<file path="config.mk">
export PLATFORM = ihp-sg13g2
export DESIGN_NAME = lsu_align
export DESIGN_NICKNAME = d
export VERILOG_FILES = /design/src/rtl/lsu_pkg.sv /design/src/rtl/lane_rotate.sv /design/src/rtl/lsu_align.sv
export SDC_FILE = /design/constraint.sdc
export NUM_CORES = 1
export LEC_CHECK = 0
export BUFFER_PORTS_ARGS = -buffer_cell sg13g2_buf_1
export CAP_MARGIN = 20
export CELL_PAD_IN_SITES_DETAIL_PLACEMENT = 0
export CELL_PAD_IN_SITES_GLOBAL_PLACEMENT = 1
export CORE_MARGIN = 20
export CORE_UTILIZATION = 50
export CTS_BUF_LIST = sg13g2_buf_4
export CTS_CLUSTER_SIZE = 4
export DETAILED_ROUTE_END_ITERATION = 8
export PLACE_DENSITY_LB_ADDON = 0.1
export SLEW_MARGIN = 20
export SYNTH_ARGS = -nofsm -noshare
export SYNTH_HDL_FRONTEND = slang
export SYNTH_SLANG_ARGS = --single-unit
</file>
<file path="constraint.sdc">
create_clock -name clk -period 2.52 [get_ports clk]
set_clock_uncertainty 0.1 [all_clocks]
set_input_delay 0.126 -clock clk [delete_from_list [all_inputs] [get_ports clk]]
set_output_delay 0.126 -clock clk [all_outputs]
set_load 0.01 [all_outputs]
</file>
<file path="src/rtl/lsu_pkg.sv">
// Shared types and geometry for the load/store alignment unit.
// Memory is 32 words of four byte lanes, addressed by a 7-bit byte address.
package lsu_pkg;

  localparam int LANES   = 4;
  localparam int LANE_W  = 8;
  localparam int WORD_W  = LANES * LANE_W;
  localparam int ADDR_W  = 7;
  localparam int WADDR_W = 5;

  typedef enum logic [1:0] {
    SZ_BYTE = 2'b00,
    SZ_HALF = 2'b01,
    SZ_WORD = 2'b10,
    SZ_RSVD = 2'b11
  } size_e;

  typedef enum logic [1:0] {
    ST_IDLE = 2'b00,
    ST_ACC1 = 2'b01,
    ST_ACC2 = 2'b10,
    ST_RESP = 2'b11
  } state_e;

  function automatic logic [2:0] size_bytes(input size_e sz);
    case (sz)
      SZ_BYTE: size_bytes = 3'd1;
      SZ_HALF: size_bytes = 3'd2;
      default: size_bytes = 3'd4;
    endcase
  endfunction

  // Sign- or zero-extend a gathered load result to the full word.
  function automatic logic [WORD_W-1:0] extend_load(input size_e sz, input logic uns,
                                                    input logic [WORD_W-1:0] v);
    case (sz)
      SZ_BYTE: extend_load = uns ? {24'd0, v[7:0]}  : {{24{v[7]}}, v[7:0]};
      SZ_HALF: extend_load = uns ? {16'd0, v[15:0]} : {{16{v[15]}}, v[15:0]};
      default: extend_load = v;
    endcase
  endfunction

endpackage

</file>
<file path="src/rtl/lane_rotate.sv">
// Byte-lane rotator: input byte i appears on output lane (i + amt) mod 4.
// Rotating left by (4 - o) therefore gathers lane (o + i) mod 4 into byte i.
import lsu_pkg::*;

module lane_rotate (
  input  logic [WORD_W-1:0] data_i,
  input  logic [1:0]        amt_i,
  output logic [WORD_W-1:0] data_o
);

  logic [1:0] dst;

  always_comb begin
    data_o = '0;
    dst    = '0;
    for (int i = 0; i < LANES; i++) begin
      dst = 2'(i) + amt_i;
      data_o[{dst, 3'b000} +: LANE_W] = data_i[i*LANE_W +: LANE_W];
    end
  end

endmodule

</file>
<file path="src/rtl/lsu_align.sv">
// Load/store alignment unit: splits misaligned accesses into two word
// accesses on a byte-lane memory and routes/gathers bytes through lane_rotate.
//
// state | meaning
// IDLE  | waiting for a request, req_ready high
// ACC1  | access to the word holding the first byte
// ACC2  | access to the following word (misaligned only, wraps 31 -> 0)
// RESP  | response presented until rsp_ready
import lsu_pkg::*;

module lsu_align (
  input  logic               clk,
  input  logic               rst_n,
  input  logic               req_valid,
  output logic               req_ready,
  input  logic               req_we,
  input  logic [1:0]         req_size,
  input  logic               req_unsigned,
  input  logic [ADDR_W-1:0]  req_addr,
  input  logic [WORD_W-1:0]  req_wdata,
  output logic [LANES-1:0]   mem_cs,
  output logic [WADDR_W-1:0] mem_addr,
  output logic               mem_we,
  output logic [WORD_W-1:0]  mem_wdata,
  input  logic [LANE_W-1:0]  mem_rdata0,
  input  logic [LANE_W-1:0]  mem_rdata1,
  input  logic [LANE_W-1:0]  mem_rdata2,
  input  logic [LANE_W-1:0]  mem_rdata3,
  output logic               rsp_valid,
  input  logic               rsp_ready,
  output logic [WORD_W-1:0]  rsp_rdata,
  output logic               rsp_err
);

  state_e              state_q;
  logic                we_q;
  size_e               size_q;
  logic                uns_q;
  logic [ADDR_W-1:0]   addr_q;
  logic [WORD_W-1:0]   wdata_q;
  logic [WORD_W-1:0]   gath_q, gath_d;
  logic [WORD_W-1:0]   rsp_rdata_q;
  logic                rsp_err_q;

  logic [1:0]          off;
  logic [2:0]          nbytes;
  logic [2:0]          last;
  logic                misaligned;
  logic [LANES-1:0]    cs_acc1, cs_acc2;
  logic                in_acc;
  logic [WORD_W-1:0]   wdata_rot;
  logic [WORD_W-1:0]   rd_word, rd_rot;
  logic [LANES-1:0]    byte_mask;
  logic [1:0]          ln;

  assign off        = addr_q[1:0];
  assign nbytes     = size_bytes(size_q);
  assign last       = {1'b0, off} + nbytes - 3'd1;
  assign misaligned = ({1'b0, off} + nbytes) > 3'd4;
  assign in_acc     = (state_q == ST_ACC1) || (state_q == ST_ACC2);

  always_comb begin
    cs_acc1 = '0;
    cs_acc2 = '0;
    for (int k = 0; k < LANES; k++) begin
      cs_acc1[k] = (3'(k) >= {1'b0, off}) && (3'(k) <= last);
      cs_acc2[k] = misaligned && (3'(k) <= (last - 3'd4));
    end
  end

  lane_rotate u_store_rot (
    .data_i (wdata_q),
    .amt_i  (off),
    .data_o (wdata_rot)
  );

  assign rd_word = {mem_rdata3, mem_rdata2, mem_rdata1, mem_rdata0};

  lane_rotate u_load_rot (
    .data_i (rd_word),
    .amt_i  (2'd0 - off),
    .data_o (rd_rot)
  );

  always_comb begin
    mem_cs    = '0;
    mem_addr  = '0;
    mem_we    = 1'b0;
    mem_wdata = '0;
    case (state_q)
      ST_ACC1: begin
        mem_cs   = cs_acc1;
        mem_addr = addr_q[ADDR_W-1:2];
      end
      ST_ACC2: begin
        mem_cs   = cs_acc2;
        mem_addr = addr_q[ADDR_W-1:2] + 5'd1;
      end
      default: ;
    endcase
    if (in_acc) begin
      mem_we    = we_q;
      mem_wdata = wdata_rot;
    end
  end

  // Result byte i comes from lane (o + i) mod 4, only when that lane is selected.
  always_comb begin
    gath_d    = gath_q;
    byte_mask = '0;
    ln        = '0;
    for (int i = 0; i < LANES; i++) begin
      ln           = 2'(i) + off;
      byte_mask[i] = mem_cs[ln];
      if (byte_mask[i]) gath_d[i*LANE_W +: LANE_W] = rd_rot[i*LANE_W +: LANE_W];
    end
  end

  always_ff @(posedge clk or negedge rst_n) begin
    if (!rst_n) begin
      state_q     <= ST_IDLE;
      we_q        <= 1'b0;
      size_q      <= SZ_BYTE;
      uns_q       <= 1'b0;
      addr_q      <= '0;
      wdata_q     <= '0;
      gath_q      <= '0;
      rsp_rdata_q <= '0;
      rsp_err_q   <= 1'b0;
    end else begin
      case (state_q)
        ST_IDLE: begin
          if (req_valid) begin
            we_q    <= req_we;
            size_q  <= size_e'(req_size);
            uns_q   <= req_unsigned;
            addr_q  <= req_addr;
            wdata_q <= req_wdata;
            gath_q  <= '0;
            if (size_e'(req_size) == SZ_RSVD) begin
              state_q     <= ST_RESP;
              rsp_err_q   <= 1'b1;
              rsp_rdata_q <= '0;
            end else begin
              state_q <= ST_ACC1;
            end
          end
        end
        ST_ACC1: begin
          gath_q <= gath_d;
          if (misaligned) begin
            state_q <= ST_ACC2;
          end else begin
            state_q     <= ST_RESP;
            rsp_err_q   <= 1'b0;
            rsp_rdata_q <= we_q ? '0 : extend_load(size_q, uns_q, gath_d);
          end
        end
        ST_ACC2: begin
          gath_q      <= gath_d;
          state_q     <= ST_RESP;
          rsp_err_q   <= 1'b0;
          rsp_rdata_q <= we_q ? '0 : extend_load(size_q, uns_q, gath_d);
        end
        ST_RESP: begin
          if (rsp_ready) begin
            state_q     <= ST_IDLE;
            rsp_rdata_q <= '0;
            rsp_err_q   <= 1'b0;
          end
        end
        default: state_q <= ST_IDLE;
      endcase
    end
  end

  assign req_ready = (state_q == ST_IDLE);
  assign rsp_valid = (state_q == ST_RESP);
  assign rsp_rdata = rsp_rdata_q;
  assign rsp_err   = rsp_err_q;

endmodule
</file>
<file path="ihp-sg13g2_excerpts/config.mk">
# Some lines of ihp-sg13g2/config.mk
# The design's config.mk overrides what is set with ?=.
export DONT_USE_CELLS += \
sg13g2_lgcp_1 \
sg13g2_sighold \
sg13g2_slgcp_1 \
sg13g2_dfrbp_2
export CORE_MARGIN ?= 17.5
export PLACE_DENSITY ?= 0.65
export MIN_ROUTING_LAYER    ?= Metal2
export MAX_ROUTING_LAYER    ?= Metal5
</file>
<file path="ihp-sg13g2_excerpts/tech.lef">
# Some lines of ihp-sg13g2/lef/sg13g2_tech.lef
LAYER Metal1
  TYPE ROUTING ;
  DIRECTION HORIZONTAL ;
  PITCH 0.42 ;
  WIDTH 0.16 ;
END Metal1
LAYER Metal2
  TYPE ROUTING ;
  DIRECTION VERTICAL ;
  PITCH 0.48 ;
  WIDTH 0.20 ;
END Metal2
LAYER Metal3
  TYPE ROUTING ;
  DIRECTION HORIZONTAL ;
  PITCH 0.42 ;
  WIDTH 0.20 ;
END Metal3
LAYER Metal4
  TYPE ROUTING ;
  DIRECTION VERTICAL ;
  PITCH 0.48 ;
  WIDTH 0.20 ;
END Metal4
LAYER Metal5
  TYPE ROUTING ;
  DIRECTION HORIZONTAL ;
  PITCH 0.42 ;
  WIDTH 0.20 ;
END Metal5
# Some lines of ihp-sg13g2/lef/sg13g2_stdcell.lef
SITE CoreSite
  CLASS CORE ;
  SIZE 0.48 BY 3.78 ;
END CoreSite
</file>
<file path="ihp-sg13g2_excerpts/setRC.tcl">
# Some lines of ihp-sg13g2/setRC.tcl
# kohm/um and pF/um, for estimates until the routed wires are extracted.
set_layer_rc -layer Metal2 -resistance 2.53519E-03 -capacitance 1.69121E-04
set_layer_rc -layer Metal3 -resistance 1.54329E-03 -capacitance 1.82832E-04
set_layer_rc -layer Metal4 -resistance 6.31424E-04 -capacitance 1.66454E-04
set_layer_rc -layer Metal5 -resistance 6.84051E-04 -capacitance 8.57431E-05
set_wire_rc -signal -resistance 2.07259E-03 -capacitance 1.73072E-04
set_wire_rc -clock -resistance 2.48603E-03 -capacitance 1.44812E-04
</file>
<file path="ihp-sg13g2_excerpts/cells.lib">
/* An excerpt, not the whole library; the values are those that the flow read. Cells: for some kinds
   of gate, the type with the most instances after synthesis of run 1. It also covers part of the
   worst setup path after layout of run 1. Some of that path's arcs have their delay table, with
   only the index points near the path's slews and loads. Where several tables fit an arc's edges,
   the slowest sets its delay; tables that set no delay on this path are left out. Further tables
   are examples, with their first few index points only. Other cells, attributes and tables are
   omitted. */
/* ihp-sg13g2/lib/sg13g2_stdcell_typ_1p20V_25C.lib */
library (sg13g2_stdcell_typ_1p20V_25C) {
  delay_model : table_lookup;
  capacitive_load_unit (1,pf);
  leakage_power_unit : "1pW";
  time_unit : "1ns";
  voltage_unit : "1V";
  input_threshold_pct_fall : 50;
  input_threshold_pct_rise : 50;
  nom_temperature : 25;
  nom_voltage : 1.2;
  output_threshold_pct_fall : 50;
  output_threshold_pct_rise : 50;
  slew_lower_threshold_pct_fall : 20;
  slew_lower_threshold_pct_rise : 20;
  slew_upper_threshold_pct_fall : 80;
  slew_upper_threshold_pct_rise : 80;
  operating_conditions (sg13g2_stdcell_typ_1p20V_25C) {
    process : 1;
    temperature : 25;
    voltage : 1.2;
  }
  lu_table_template (TIMING_DELAY_7x7ds1) {
    variable_1 : input_net_transition;
    variable_2 : total_output_net_capacitance;
  }
  power_lut_template (passive_POWER_7x1ds1) {
    variable_1 : input_transition_time;
  }
  cell (sg13g2_and2_1) {
    area : 9.072;
    cell_leakage_power : 137.61;
    pin (X) {
      direction : "output";
      function : "(A*B)";
      timing () {
        related_pin : "B";
        timing_sense : positive_unate;
        timing_type : combinational;
        cell_fall (TIMING_DELAY_7x7ds1) {
          index_1 ("0.0186, 0.0966, 0.174");
          index_2 ("0.001, 0.0234, 0.039");
          values ( \
            "0.0614448, 0.117965, 0.153018", \
            "0.0973659, 0.155017, 0.190214", \
            "0.120862, 0.179861, 0.215178" \
          );
        }
      }
    }
    pin (A) {
      direction : "input";
      capacitance : 0.00254256;
    }
    pin (B) {
      direction : "input";
      capacitance : 0.00253612;
    }
  }
  cell (sg13g2_buf_1) {
    area : 7.2576;
    pin (X) {
      direction : "output";
      function : "A";
      timing () {
        related_pin : "A";
        timing_sense : positive_unate;
        timing_type : combinational;
        cell_rise (TIMING_DELAY_7x7ds1) {
          index_1 ("0.0966, 0.174, 0.3294, 0.6408");
          index_2 ("0.0234, 0.039, 0.0648, 0.108, 0.18");
          values ( \
            "0.149228, 0.192875, 0.26469, 0.385024, 0.585176", \
            "0.170779, 0.214343, 0.286279, 0.406452, 0.606907", \
            "0.202704, 0.246186, 0.317797, 0.437829, 0.63809", \
            "0.249008, 0.292117, 0.363637, 0.483223, 0.683356" \
          );
        }
        cell_fall (TIMING_DELAY_7x7ds1) {
          index_1 ("0.0186, 0.0966, 0.174");
          index_2 ("0.001, 0.0234");
          values ( \
            "0.0526983, 0.107891", \
            "0.0854813, 0.142136", \
            "0.105421, 0.163464" \
          );
        }
      }
    }
    pin (A) {
      direction : "input";
      capacitance : 0.00226339;
    }
  }
  cell (sg13g2_dfrbpq_1) {
    area : 48.9888;
    cell_leakage_power : 510.516;
    pin (Q) {
      direction : "output";
      function : "IQ";
      timing () {
        related_pin : "CLK";
        timing_sense : non_unate;
        timing_type : rising_edge;
        cell_rise (TIMING_DELAY_7x7ds1) {
          index_1 ("0.0186, 0.0966");
          index_2 ("0.001, 0.0234");
          values ( \
            "0.156312, 0.221556", \
            "0.193883, 0.259702" \
          );
        }
      }
    }
    pin (CLK) {
      direction : "input";
      capacitance : 0.00276968;
      internal_power () {
        rise_power (passive_POWER_7x1ds1) {
          index_1 ("0.0186, 0.0966");
          values ( \
            "0.0110468, 0.0106605" \
          );
        }
      }
    }
    pin (D) {
      direction : "input";
      capacitance : 0.00141962;
    }
    pin (RESET_B) {
      direction : "input";
      capacitance : 0.00508666;
    }
    ff (IQ,IQN) {
      clear : "RESET_B'";
      clocked_on : "CLK";
      next_state : "D";
    }
  }
  cell (sg13g2_inv_1) {
    area : 5.4432;
    cell_leakage_power : 63.0032;
    pin (Y) {
      direction : "output";
      function : "!(A)";
    }
    pin (A) {
      direction : "input";
      capacitance : 0.00286745;
    }
  }
  cell (sg13g2_mux2_1) {
    area : 18.144;
    cell_leakage_power : 246.339;
    pin (X) {
      direction : "output";
      function : "(!S*A0)+(S*A1)";
    }
    pin (A0) {
      direction : "input";
      capacitance : 0.00278055;
    }
    pin (A1) {
      direction : "input";
      capacitance : 0.00288461;
    }
    pin (S) {
      direction : "input";
      capacitance : 0.00505031;
    }
  }
  cell (sg13g2_mux4_1) {
    area : 38.1024;
    pin (X) {
      direction : "output";
      function : "(A0*(!S0*!S1))+(A1*(S0*!S1))+(A2*(!S0*S1))+(A3*(S0*S1))";
      timing () {
        related_pin : "S0";
        timing_sense : negative_unate;
        timing_type : combinational;
        when : "(A2 * !A3 * S1)";
        cell_fall (TIMING_DELAY_7x7ds1) {
          index_1 ("0.174, 0.3294");
          index_2 ("0.001, 0.0234, 0.039");
          values ( \
            "0.259685, 0.3404, 0.380296", \
            "0.296848, 0.377372, 0.417106" \
          );
        }
      }
    }
    pin (A0) {
      direction : "input";
      capacitance : 0.0027824;
    }
    pin (A1) {
      direction : "input";
      capacitance : 0.00275974;
    }
    pin (A2) {
      direction : "input";
      capacitance : 0.00278105;
    }
    pin (A3) {
      direction : "input";
      capacitance : 0.00284281;
    }
    pin (S0) {
      direction : "input";
      capacitance : 0.00824878;
    }
    pin (S1) {
      direction : "input";
      capacitance : 0.00501805;
    }
  }
  cell (sg13g2_nand2_1) {
    area : 7.2576;
    cell_leakage_power : 81.2456;
    pin (Y) {
      direction : "output";
      function : "!(A*B)";
    }
    pin (A) {
      direction : "input";
      capacitance : 0.00288593;
    }
    pin (B) {
      direction : "input";
      capacitance : 0.00297812;
    }
  }
}
</file>
The excerpt's cells in the synthesized netlist of run 1 --
Cells by type:
- dfrbpq_1 | count 110, total area 5388.8 µm²
- mux2_1 | count 81, total area 1469.7 µm²
- and2_1 | count 59, total area 535.2 µm²
- nand2_1 | count 51, total area 370.1 µm²
- inv_1 | count 45, total area 244.9 µm²
- mux4_1 | count 44, total area 1676.5 µm²
- buf_1 | count 14, total area 101.6 µm²
- types not in the excerpt (23) | count 218, total area 2423.0 µm²
- total | count 622, total area 12209.9 µm²

Worst setup path after layout of run 1, arc by arc --
With extracted wires. A load is pins plus wire; the timer also models wire resistance, so a delay can differ from the table's value at that load.
Start of the path: path kind reg2out, launch clock arrival 0.2955 ns
Arc by arc:
- dfrbpq_1 | pins CLK to Q, transitions rise to rise, input wire delay 0.0000 ns, slew at the input 0.0518 ns, fanout 6, load capacitance 0.0230 pF, cell delay 0.2366 ns, output arrival 0.5322 ns
- buf_1 | pins A to X, transitions rise to rise, input wire delay 0.0001 ns, slew at the input 0.0999 ns, fanout 8, load capacitance 0.0593 pF, cell delay 0.2495 ns, output arrival 0.7818 ns
- buf_1 | pins A to X, transitions rise to rise, input wire delay 0.0012 ns, slew at the input 0.2458 ns, fanout 8, load capacitance 0.0618 pF, cell delay 0.2914 ns, output arrival 1.0744 ns
- buf_1 | pins A to X, transitions rise to rise, input wire delay 0.0007 ns, slew at the input 0.2558 ns, fanout 8, load capacitance 0.0672 pF, cell delay 0.3090 ns, output arrival 1.3842 ns
- mux4_1 | pins S0 to X, transitions rise to fall, input wire delay 0.0008 ns, slew at the input 0.2775 ns, fanout 1, load capacitance 0.0113 pF, cell delay 0.3213 ns, output arrival 1.7063 ns
- and2_1 | pins B to X, transitions fall to fall, input wire delay 0.0002 ns, slew at the input 0.0663 ns, fanout 1, load capacitance 0.0028 pF, cell delay 0.0881 ns, output arrival 1.7946 ns
- buf_1 | pins A to X, transitions fall to fall, input wire delay 0.0000 ns, slew at the input 0.0216 ns, fanout 1, load capacitance 0.0140 pF, cell delay 0.0858 ns, output arrival 1.8805 ns
At the end point: arrival time 1.8807 ns, required time 2.2940 ns, slack 0.4133 ns

==> results of run 1 <==
-- cells in the final DEF (no fill, tap or decap), types with 4 or more instances in the layout --
cell type	instances
nand4_1	4
nand3_1	17
inv_1	47
buf_1	235
o21ai_1	33
mux2_1	81
nand2b_1	18
and2_1	59
dfrbpq_1	110
a21oi_1	27
nand2_1	51
dlygate4sd3_1	47
nor2_1	5
nand3b_1	7
or3_1	17
mux4_1	44
a22oi_1	27
a21oi_2	4
buf_4	17
-- through the flow --
stage | worst slack (ps) | cell area (um^2) | utilization (%) | std cells | power [mW]
global route | 266 | 14300 | 60.5 | 870 | 9.08
floorplan | 1230 | 12200 | - | 622 | 6.87
global placement | 746 | 13200 | 56.1 | 804 | 7.83
finish | 413 | 14300 | 60.5 | 870 | 8.55
CTS | 372 | 14300 | 60.5 | 870 | 8.60
detailed placement | 717 | 13200 | 56.1 | 804 | 7.90
-- flip-flops by register name, summed over array words and instances (netlist names) --
name / flops
addr_q: 7
gath_q: 32
rsp_err: 1
rsp_rdata: 32
size_q: 2
state_q: 2
uns_q: 1
wdata_q: 32
we_q: 1
-- metal layers --
layer	part of all wire, %	vias up
Metal1	-	2825
Metal4	2.0	0
Metal2	54	2591
Metal3	44	96
Metal5	0	-
-- power by group through the flow --
stage               Clock, mW  Sequential, mW  Combinational [mW]
finish                  0.626            3.83                4.10
global route            0.707            3.90                4.47
CTS                     0.642            3.83                4.12
detailed placement          0            3.87                4.03
global placement            0            3.83                4.00
floorplan                   0            3.76                3.11
-- area by class of cell --
cell class | instances | share of cell area (%)
flip-flops and latches | 110 | 37.8
inverters | 46 | 1.79
repair buffers | 282 | 17.3
multi-input cells | 413 | 41.3
clock buffers | 17 | 1.73
clock inverters | 2 | 0.0763
-- worst paths after layout --
path	from	to	slack, ps	cells past startpoint
setup / recovery	addr_q[1]	mem_wdata[17]	410	6
hold / removal	mem_rdata0[5]	gath_q[29]	120	5
setup reg to reg	state_q[1]	rsp_rdata[8]	720	7
hold reg to reg	gath_q[29]	gath_q[29]	210	2
max in group asynchronous	rst_n	rsp_rdata[27]	1160	5
min in group asynchronous	rst_n	wdata_q[13]	340	2
-- cells in the mapped netlist (all sizes together) --
cell type	number	area share [%]
a21o	1	0.10
a21oi	31	2.5
a22oi	27	2.4
and2	59	4.4
buf	53	5.5
dfrbpq	110	44
inv	46	2.1
mux2	82	12
mux4	44	14
nand2	54	3.3
nand2b	21	1.7
nand3	17	1.3
nand3b	7	0.73
nand4	4	0.36
nor2	5	0.30
nor2b	1	0.10
nor3	3	0.22
o21ai	33	2.5
or2	2	0.15
or3	17	1.8
xnor2	2	0.24
xor2	3	0.36
-- logic make-up after synthesis --
| logic type | synth area share [%] |
|---|---|
| xor+xnor | 0.594 |
| buf+inv | 7.64 |
| simple gates | 14.3 |
| flops | 44.1 |
| compound gates | 7.44 |
| mux | 25.9 |
-- tightest hold or removal path: cells and delay by family --
family,cells,cell delay [ps]
AO/OA/AOI/OAI,2,160
buffers and inverters,1,70
AND/OR/NAND/NOR,2,120
==> reports/results.tsv, run 1 <==
stage	metric	value	unit
timing	RSZ-0062 raised after global routing	false	
run_status	status	finished with violations	
synth	Mapped Cells	622	
pwr	Logic pwr share	47.9	%
global_route	vias in the first global route	5989	
worst_setup_path	Critical path buffers and inverters	4	
place	HPWL Detailed	21.7	mm
pwr	P_leak	673	nW
layout	area delta synth->final	16.8	%
routing	Detail Route Metal3 WL	12.1	mm
layout	Multi-input gate area	0.00589	mm^2
floorplanning	row count	40	
timing	post-layout minimum cycle time	2110	ps
global_route	Metal4 usage	0	%
worst_setup_path	Slowest-stage cell, CP	mux4_1	
synth	Yosys reg bits	110	
routing	Starting DRT DRC Count	289	
floorplanning	die area	0.0385	mm^2
job	total of max-cap violations	0	
layout	Final nets	949	
routing	drt pass-1 iters	4	
routing	WL final	27.3	mm
floorplanning	Die W	196	um
global_route	largest net degree at the start of global routing	17	
timing	Hold Slack	119	ps
pwr	Clk network pwr share	7.3	%
synth	syn nets	701	
clock_network	CTS tree	done	
global_route	Metal3 usage	14.6	%
pwr	Peak VDD IR	9490	uV
floorplanning	core area	0.0236	mm^2
clock_network	Clock Tree Root	buf_4	
place	GP Congestion	0.584	
clock_network	Clk Latency, worst-skew pair	300	ps
global_route	grt Metal2 use	24.0	%
routing	Final ANT Viol Nets	0	
synth	Netlist cell types	30	
worst_setup_path	crit-path most repeated cell	buf_1	
layout	register area	0.00539	mm^2
routing	vias	5512	
global_route	initial antenna violation count	0	
timing	Fin. Hold Viols	0	
floorplanning	initial cell density of the core	51.8	%
min_path	Min-Delay Path Class	in -> reg	
layout	fill count	1204	
pwr	Reg power frac	44.8	%
timing	Slew @ Worst Pin	495	ps
clock_network	H-Tree Depth	4	
pwr	Switch Pwr	2.79	mW
clock_network	postcts setup bufs	0	
routing	Metal4 wire length	556	um
place	Port Buffer Count	155	
floorplanning	Ports	156	
layout	n_diodes	0	
global_route	first-pass GRT wire length	42.0	mm
timing	count of pins over their slew limit	0	
pwr	Power per Cell Area	599	mW/mm^2
worst_setup_path	delay-heaviest family, CP	buffers and inverters	
routing	wire length per cell	31.4	um
worst_setup_path	Critical Path RT	2290	ps
synth	Netlist Area Pre-Place	0.0122	mm^2
worst_setup_path	Max stage delay on crit path	320	ps
worst_setup_path	CP Capture Type	output port	
worst_setup_path	arrival time at the worst endpoint	1880	ps
global_route	total track usage	9.40	%
timing	fin crit share	83.6	%
clock_network	cts repair resizes	0	
clock_network	CTS Buf Count	17	
timing	Setup violations, final	0	
global_route	total grt overflow	0	
worst_setup_path	CP Max Fanout	8	
clock_network	buffers from clock root to sink, at most	2	
timing	Max-slew headroom	80.2	%
timing	maximum clock frequency	475	MHz
pwr	Switching Share	32.6	%
routing	Metal2 wire length	14.7	mm
run_status	failing checks	max-fanout violations	
synth	post-synthesis sequential area ratio	44.1	%
synth	Syn. warnings	1	
clock_network	CTS sink count	110	
pwr	Pint	5.76	mW
clock_network	hold buffers post-CTS	47	
layout	share of cells above drive strength 1	3.45	%
timing	max-fanout violation count	1	
floorplanning	DIE HEIGHT	196	um
clock_network	Clk pin slew, worst setup/hold paths	50	ps
worst_setup_path	crit start category	flip-flop	
synth	average cell area after synthesis	19.6	um^2
timing	Total Neg Setup Slack	0	ps
floorplanning	# Taps	0	
global_route	gr busiest metal	Metal2	
worst_setup_path	crit path kind	reg -> out	
worst_setup_path	crit-path cells	buf_1, buf_1, buf_1, mux4_1, and2_1, buf_1	
routing	drc violations	0	
routing	drt via density	6.34	
(Power assumes the default switching activity.)
==> run 2: changes to the inputs <==
--- a/config.mk
+++ b/config.mk
@@ -5,12 +5,13 @@
 export SDC_FILE = /design/constraint.sdc
 export NUM_CORES = 1
 export LEC_CHECK = 0
+export ABC_AREA = 1
 export BUFFER_PORTS_ARGS = -buffer_cell sg13g2_buf_1
 export CAP_MARGIN = 20
 export CELL_PAD_IN_SITES_DETAIL_PLACEMENT = 0
 export CELL_PAD_IN_SITES_GLOBAL_PLACEMENT = 1
 export CORE_MARGIN = 20
-export CORE_UTILIZATION = 50
+export CORE_UTILIZATION = 44
 export CTS_BUF_LIST = sg13g2_buf_4
 export CTS_CLUSTER_SIZE = 4
 export DETAILED_ROUTE_END_ITERATION = 8
==> constraint.sdc (replaced) <==
create_clock -name clk -period 2 [get_ports clk]
set_clock_uncertainty 0.1 [all_clocks]
set_input_delay 0.1 -clock clk [delete_from_list [all_inputs] [get_ports clk]]
set_output_delay 0.1 -clock clk [all_outputs]
set_load 0.01 [all_outputs]
==> run 2 against run 1 <==
  * The flow still finishes with violations (max-fanout violations)
  * Routed wire length grew 16%
  * Hold slack got worse by 81 ps
  * First-iteration DRC count grew 85%
  * Count of clock-buffer cells in the layout unchanged
  * Power grew 28%
  * Synthesized cell count rose by 35%
  * Global-route usage rose by 0.49 points
  * Sequential power rose by 25%
  * Register-to-register slack worse by 550 ps
  * Sequential cell count unchanged
  * Critical path type is now reg -> reg
  * Largest cell class unchanged
==> reports/results.tsv, run 2 <==
stage	metric	value	unit	change
synth	ranking of synthesized cells by area	dfrbpq_1 44%, a22oi_1 8.7%, nand2_1 7.7%		
layout	area delta synth->final	18.8	%	
place	placed cell area	0.0134	mm^2	+1.4%
layout	Final nets	1193		+26%
global_route	total grt overflow	0		unchanged
layout	final instance area	0.0145	mm^2	+1.3%
worst_setup_path	Max stage delay on crit path	270	ps	-50 ps
clock_network	CTS tree	done		
floorplanning	initial cell density of the core	45.1	%	-6.7 points
routing	Starting DRT DRC Count	536		+85%
timing	Slew @ Worst Pin	284	ps	-212 ps
routing	wire length per cell	28.6	um	-9.1%
clock_network	H-Tree Depth	4		unchanged
synth	post-synth top area share	44.3	%	+0.17 points
pwr	Power per Cell Area	758	mW/mm^2	+26%
synth	Netlist Area Pre-Place	0.0122	mm^2	-0.37%
min_path	Min-Delay Startpoint	req_valid		
layout	fill count	1585		+32%
routing	WL final	31.8	mm	+16%
synth	syn nets	920		+31%
timing	Setup violations, final	0		unchanged
floorplanning	Ports	156		unchanged
pwr	Peak VDD IR	7960	uV	-16%
layout	Final Core Density	53.5	%	-6.9 points
synth	Yosys reg bits	110		unchanged
worst_setup_path	CP Max Fanout	8		unchanged
clock_network	Clk pin slew, worst setup/hold paths	50	ps	about the same
pwr	P_leak	855	nW	+27%
place	GP Congestion	0.575		-1.6%
global_route	vias in the first global route	7001		+17%
worst_setup_path	Slowest-stage cell, CP	dfrbpq_1		
job	total of max-cap violations	0		unchanged
routing	Final ANT Viol Nets	0		unchanged
synth	top_reg_cell synth	dfrbpq_1		
clock_network	buffers from clock root to sink, at most	2		unchanged
global_route	initial antenna violation count	0		unchanged
floorplanning	# Taps	0		unchanged
timing	Fin. Hold Viols	0		unchanged
worst_setup_path	crit start category	flip-flop		
clock_network	CTS Buf Count	17		unchanged
timing	maximum clock frequency	545	MHz	
timing	fin crit share	91.7	%	
place	Port Buffer Count	155		unchanged
pwr	total power	10.9	mW	+28%
synth	Commonest cells post-synth	129 x nand2_1, 110 x dfrbpq_1, 97 x a22oi_1, 77 x nand3_1, 77 x o21ai_1		
timing	Hold Slack	37.8	ps	-81.2 ps
layout	commonest non-fill, non-tap cell in the layout	buf_1		
synth	largest area contributor in the netlist	dfrbpq_1		
timing	Total Neg Setup Slack	0	ps	unchanged
synth	most frequent cell after synthesis	nand2_1		
floorplanning	Die W	206	um	+5.1%
routing	vias	7110		+29%
min_path	Hold Crit Depth	5		unchanged
timing	count of pins over their slew limit	0		unchanged
layout	share of cells above drive strength 1	6.64	%	+3.2 points
synth	Syn. warnings	1		unchanged
worst_setup_path	crit-path cells	nor2_2, xnor2_1, nand3_1, nand3_1, nand2_2, nand3_1, buf_1, nand3_1, nand3_1, nand3_1, nand2_2, nand2_2		
synth	Mapped Cells	841		+35%
synth	post-synthesis sequential area ratio	44.3	%	+0.17 points
run_status	status	finished with violations		
global_route	total track usage	9.89	%	+0.49 points
clock_network	Clk Latency, worst-skew pair	300	ps	about the same
synth	Netlist cell types	32		+6.7%
floorplanning	die area	0.0426	mm^2	+10%
routing	drt via density	6.38		+0.74%
global_route	first-pass GRT wire length	48.0	mm	+14%
synth	average cell area after synthesis	14.5	um^2	-26%
global_route	largest net degree at the start of global routing	17		unchanged
worst_setup_path	FF-to-FF path depth	12		+5
place	HPWL Detailed	25.7	mm	+18%
clock_network	Clock Tree Root	buf_4		
floorplanning	DIE HEIGHT	206	um	+5.1%
routing	drt pass-1 iters	4		unchanged
timing	RSZ-0062 raised after global routing	false		
layout	n_diodes	0		unchanged
timing	max-fanout violation count	1		unchanged
timing	Max-slew headroom	88.7	%	+8.4 points
worst_setup_path	CP Capture Type	flip-flop		
floorplanning	core area	0.0270	mm^2	+14%
clock_network	CTS sink count	110		unchanged
floorplanning	row count	43		+7.5%
routing	drc violations	0		unchanged
layout	most frequent cells in the layout	257 x buf_1, 128 x nand2_1, 109 x dfrbpq_1		
worst_setup_path	Crit Reg-Reg Startpoint	size_q[1]		
run_status	failing checks	max-fanout violations		
worst_setup_path	crit path kind	reg -> reg		
worst_setup_path	arrival time at the worst endpoint	1930	ps	+50 ps
worst_setup_path	CP startpoint	size_q[1]		
timing	post-layout minimum cycle time	1830	ps	
min_path	Min-Delay Path Class	in -> reg		
worst_setup_path	Critical Path RT	2100	ps	-190 ps
worst_setup_path	crit-path most repeated cell	nand3_1		
[run 2: cell types whose count changed after synthesis, moves of 22 or more]
cell and delta:
nand2_1 +78, a22oi_1 +70, nand3_1 +60, mux2_1 -51, nor2_1 +51, mux4_1 -44
o21ai_1 +44, and2_1 -42, buf_1 +24, a21oi_1 +23, nand2_2 +22
[run 2: per-stage QoR]
step / setup slack, ps / cells
final: 166 / 1114
after global routing: 15.9 / 1114
after floorplan: 477 / 841
after detailed placement: 126 / 1049
after CTS: 8.46 / 1112
after global placement: 209 / 1049
[run 2: cell families (layout without fill, tap and decap cells)]
logic type / count (synthesis) / after routing / share of synthesized area (%)
mux: 31 / 31 / 4.64
buf+inv: 133 / 406 / 9.18
simple gates: 338 / 338 / 23.2
flops: 110 / 110 / 44.3
xor+xnor: 1 / 1 / 0.119
compound gates: 228 / 228 / 18.6
[run 2: area by class of cell]
cell class | instances | area [um^2] | area share, %
inverter | 72 | 419 | 2.90
clock buffer | 17 | 247 | 1.71
timing repair buffer | 315 | 2720 | 18.8
clock inverter | 2 | 10.9 | 0.0753
multi-input combinational | 598 | 5670 | 39.2
sequential | 110 | 5390 | 37.3
[run 2: layer usage]
metal   wire, um  track usage, %
Metal5        49               0
Metal4      1600           0.190
Metal3     13900            15.2
Metal2     16200            25.3
[run 2: repair_timing]
item                                    CTS  global route
endpoints found under the setup margin    2            47
setup buffers                             0             2
pin swaps                                 0             1
resized for setup                         1            14
endpoints found under the hold margin    45             0
hold buffers                             44             0
[run 2: final timing paths]
path	to	slack, ps
setup / recovery	rsp_rdata[26]	170
hold / removal	state_q[1]	40
setup reg to reg	rsp_rdata[26]	170
hold reg to reg	rsp_rdata[21]	200
max in group asynchronous	rsp_rdata[13]	1130
min in group asynchronous	gath_q[3]	100
[run 2: where the power goes]
| part | internal (mW) | switching [mW] | total, mW |
|---|---|---|---|
| logic | 1.96 | 3.40 | 5.36 |
| clock network | 0.315 | 0.469 | 0.784 |
| registers | 4.31 | 0.491 | 4.80 |
| total | 6.59 | 4.36 | 10.9 |
[run 2: critical path, delay by kind of cell (launching register included)]
kind / cells / cell delay [ps]
buffers and inverters: 1 / 180
DFF: 1 / 270
and+or+nand+nor: 10 / 1030
xor gates and xnor gates: 1 / 130
==> run 3: changes to the inputs <==
--- a/config.mk
+++ b/config.mk
@@ -7,7 +7,7 @@
 export LEC_CHECK = 0
 export ABC_AREA = 1
 export BUFFER_PORTS_ARGS = -buffer_cell sg13g2_buf_1
-export CAP_MARGIN = 20
+export CAP_MARGIN = 40
 export CELL_PAD_IN_SITES_DETAIL_PLACEMENT = 0
 export CELL_PAD_IN_SITES_GLOBAL_PLACEMENT = 1
 export CORE_MARGIN = 20
@@ -16,6 +16,7 @@
 export CTS_CLUSTER_SIZE = 4
 export DETAILED_ROUTE_END_ITERATION = 8
 export PLACE_DENSITY_LB_ADDON = 0.1
+export SETUP_SLACK_MARGIN = 0.5
 export SLEW_MARGIN = 20
 export SYNTH_ARGS = -nofsm -noshare
 export SYNTH_HDL_FRONTEND = slang
==> run 3 against run 2 <==
  * The flow still finishes with violations (max-fanout violations)
  * Critical path type unchanged
  * Routed wire length increased by 6.9%
  * Largest power group unchanged
  * Die area is the same
  * Highest routed layer unchanged
  * Combinational power rose by 38%
  * Count of clock-buffer cells in the layout is the same
==> reports/results.tsv, run 3 (synthesis results as in run 2) <==
stage	metric	value	unit	change
routing	drc violations	0		unchanged
pwr	Switching Share	38.1	%	-1.7 points
timing	max-fanout violation count	1		unchanged
routing	WL final	34.0	mm	+6.9%
timing	fin crit share	87.2	%	-4.5 points
timing	RSZ-0062 raised after global routing	true		
clock_network	buffers from clock root to sink, at most	2		unchanged
pwr	Peak VDD IR	12100	uV	+52%
worst_setup_path	FF-to-FF path depth	15		+3
routing	Final ANT Viol Nets	0		unchanged
place	Cells after DPL	1043		-0.57%
floorplanning	initial cell density of the core	45.1	%	unchanged
worst_setup_path	crit path kind	reg -> reg		
run_status	status	finished with violations		
global_route	total grt overflow	0		unchanged
clock_network	Clk pin slew, worst setup/hold paths	50	ps	about the same
clock_network	CTS sink count	110		unchanged
clock_network	Clk Latency, worst-skew pair	310	ps	about the same
place	Port Buffer Count	155		unchanged
place	placed cell area	0.0134	mm^2	-0.14%
pwr	Clk network pwr share	6.4	%	-0.8 points
clock_network	H-Tree Depth	4		unchanged
floorplanning	# Taps	0		unchanged
global_route	initial antenna violation count	0		unchanged
global_route	largest net degree at the start of global routing	17		unchanged
clock_network	Clock Tree Root	buf_4		
worst_setup_path	crit start category	flip-flop		
timing	count of pins over their slew limit	0		unchanged
pwr	Logic pwr share	56.8	%	+7.8 points
worst_setup_path	Critical Path RT	2100	ps	about the same
layout	final instance area	0.0166	mm^2	+15%
pwr	Power per Cell Area	784	mW/mm^2	+3.6%
layout	Final nets	1276		+7.0%
pwr	Reg power frac	36.8	%	-7.1 points
global_route	first-pass GRT wire length	50.0	mm	+4.2%
clock_network	CTS tree	done		
global_route	vias in the first global route	7352		+5.0%
timing	Slew @ Worst Pin	262	ps	-21.3 ps
timing	Fin. Hold Viols	0		unchanged
floorplanning	Die W	206	um	unchanged
floorplanning	die area	0.0426	mm^2	unchanged
layout	Layout Cells excl Fill	1210		+8.6%
routing	vias	7464		+5.0%
worst_setup_path	CP Max Fanout	8		unchanged
layout	commonest non-fill, non-tap cell in the layout	buf_1		
floorplanning	Ports	156		unchanged
worst_setup_path	Reg-to-Reg End	rsp_rdata[29]		
global_route	total track usage	10.3	%	+0.40 points
place	GP Congestion	0.575		about the same
worst_setup_path	Crit Reg-Reg Startpoint	size_q[1]		
place	post-place setup slack	78.2	ps	-47.6 ps
timing	post-layout minimum cycle time	1740	ps	-89.1 ps
worst_setup_path	CP Capture Type	flip-flop		
layout	area delta synth->final	36.6	%	
job	total of max-cap violations	0		unchanged
pwr	P_leak	770	nW	-9.9%
floorplanning	core area	0.0270	mm^2	unchanged
timing	setup slack after layout	255	ps	+89.1 ps
timing	Max-slew headroom	89.5	%	+0.85 points
layout	Final Core Density	61.5	%	+8.0 points
pwr	Switch Pwr	4.97	mW	+14%
routing	drt pass-1 iters	4		unchanged
layout	most frequent cells in the layout	228 x buf_1, 104 x dfrbpq_1, 101 x nand2_1		
clock_network	CTS Buf Count	17		unchanged
layout	share of cells above drive strength 1	21.0	%	+14 points
layout	n_diodes	0		unchanged
timing	Setup violations, final	0		unchanged
pwr	Pint	8.06	mW	+22%
pwr	total power	13.0	mW	+19%
run_status	failing checks	max-fanout violations		
place	HPWL Detailed	25.4	mm	-1.1%
timing	Hold Slack	78.1	ps	+40.3 ps
worst_setup_path	R2R Setup Slk	260	ps	+90 ps
timing	maximum clock frequency	573	MHz	+5.1%
worst_setup_path	arrival time at the worst endpoint	1840	ps	-90 ps
routing	wire length per cell	28.1	um	-1.6%
min_path	Min-Delay Path Class	in -> async		
floorplanning	row count	43		unchanged
routing	drt via density	6.17		-3.4%
floorplanning	DIE HEIGHT	206	um	unchanged
routing	Starting DRT DRC Count	597		+11%
timing	Total Neg Setup Slack	0	ps	unchanged
[run 3: changes by cell type in the layout (fill, tap and decap cells not counted), moves of 9 or more]
cell | previous run | this run
nand2_1 | 128 | 101
buf_1 | 257 | 228
a21oi_1 | 50 | 40
a21oi_2 | 2 | 12
buf_2 | 13 | 61
buf_16 | 0 | 9
buf_8 | 0 | 31
nand2_2 | 26 | 53
buf_4 | 18 | 39
[run 3: critical path, stage by stage, from the launching register on]
cell      delay, ps
dfrbpq_2        230
inv_4            50
nand2_2          30
nand3_1         130
nand2_2          60
nand4_1         170
nand3_1         140
nand3_1         150
buf_1           100
nand3_1          50
nand3_1          90
buf_4           120
buf_8            90
nand3_1          40
nand2_2          50
nand2_2          30
[run 3: cell type report]
cell class	instances	area [um^2]
Multi-Input combinational cell	598	5960
Timing Repair Buffer	398	4430
Fill cell	1447	10400
Sequential cell	110	5400
Inverter	72	495
Clock buffer	17	247
Clock inverter	15	81.6
[run 3: worst max-delay path by stage]
stage	start	endpoint	slack, ps	cells after the start
after global placement	addr_q[1]	rsp_rdata[28]	100	10
final	size_q[1]	rsp_rdata[29]	260	15
after CTS	addr_q[0]	mem_wdata[0]	420	9
after floorplan	size_q[1]	rsp_rdata[24]	500	14
after global routing	size_q[1]	rsp_rdata[20]	140	15
after detailed placement	addr_q[0]	rsp_rdata[29]	80	10
[run 3: what timing repair did]
item                       4_1_cts  5_1_grt
setup buffers                   47       41
pin swaps                       27       38
hold endpoints to repair        45        1
gates resized for setup        148      120
setup endpoints to repair       98      127
hold buffers                    46        1
[run 3: power groups by stage]
stage               clock [mW]  combinational [mW]  sequential (mW)
global route             0.930                8.07             4.87
detailed placement           0                5.23             4.84
global placement             0                5.16             4.81
CTS                      0.857                6.23             4.79
finish                   0.833                7.40             4.80
floorplan                    0                3.59             4.73
[run 3: metal layers]
metal | routed length [um] | track usage, % | vias to the layer above
Metal1 | - | - | 3717
Metal2 | 17600 | 25.6 | 3449
Metal3 | 14600 | 15.8 | 294
Metal4 | 1790 | 0.960 | 4
Metal5 | 4 | 0 | -
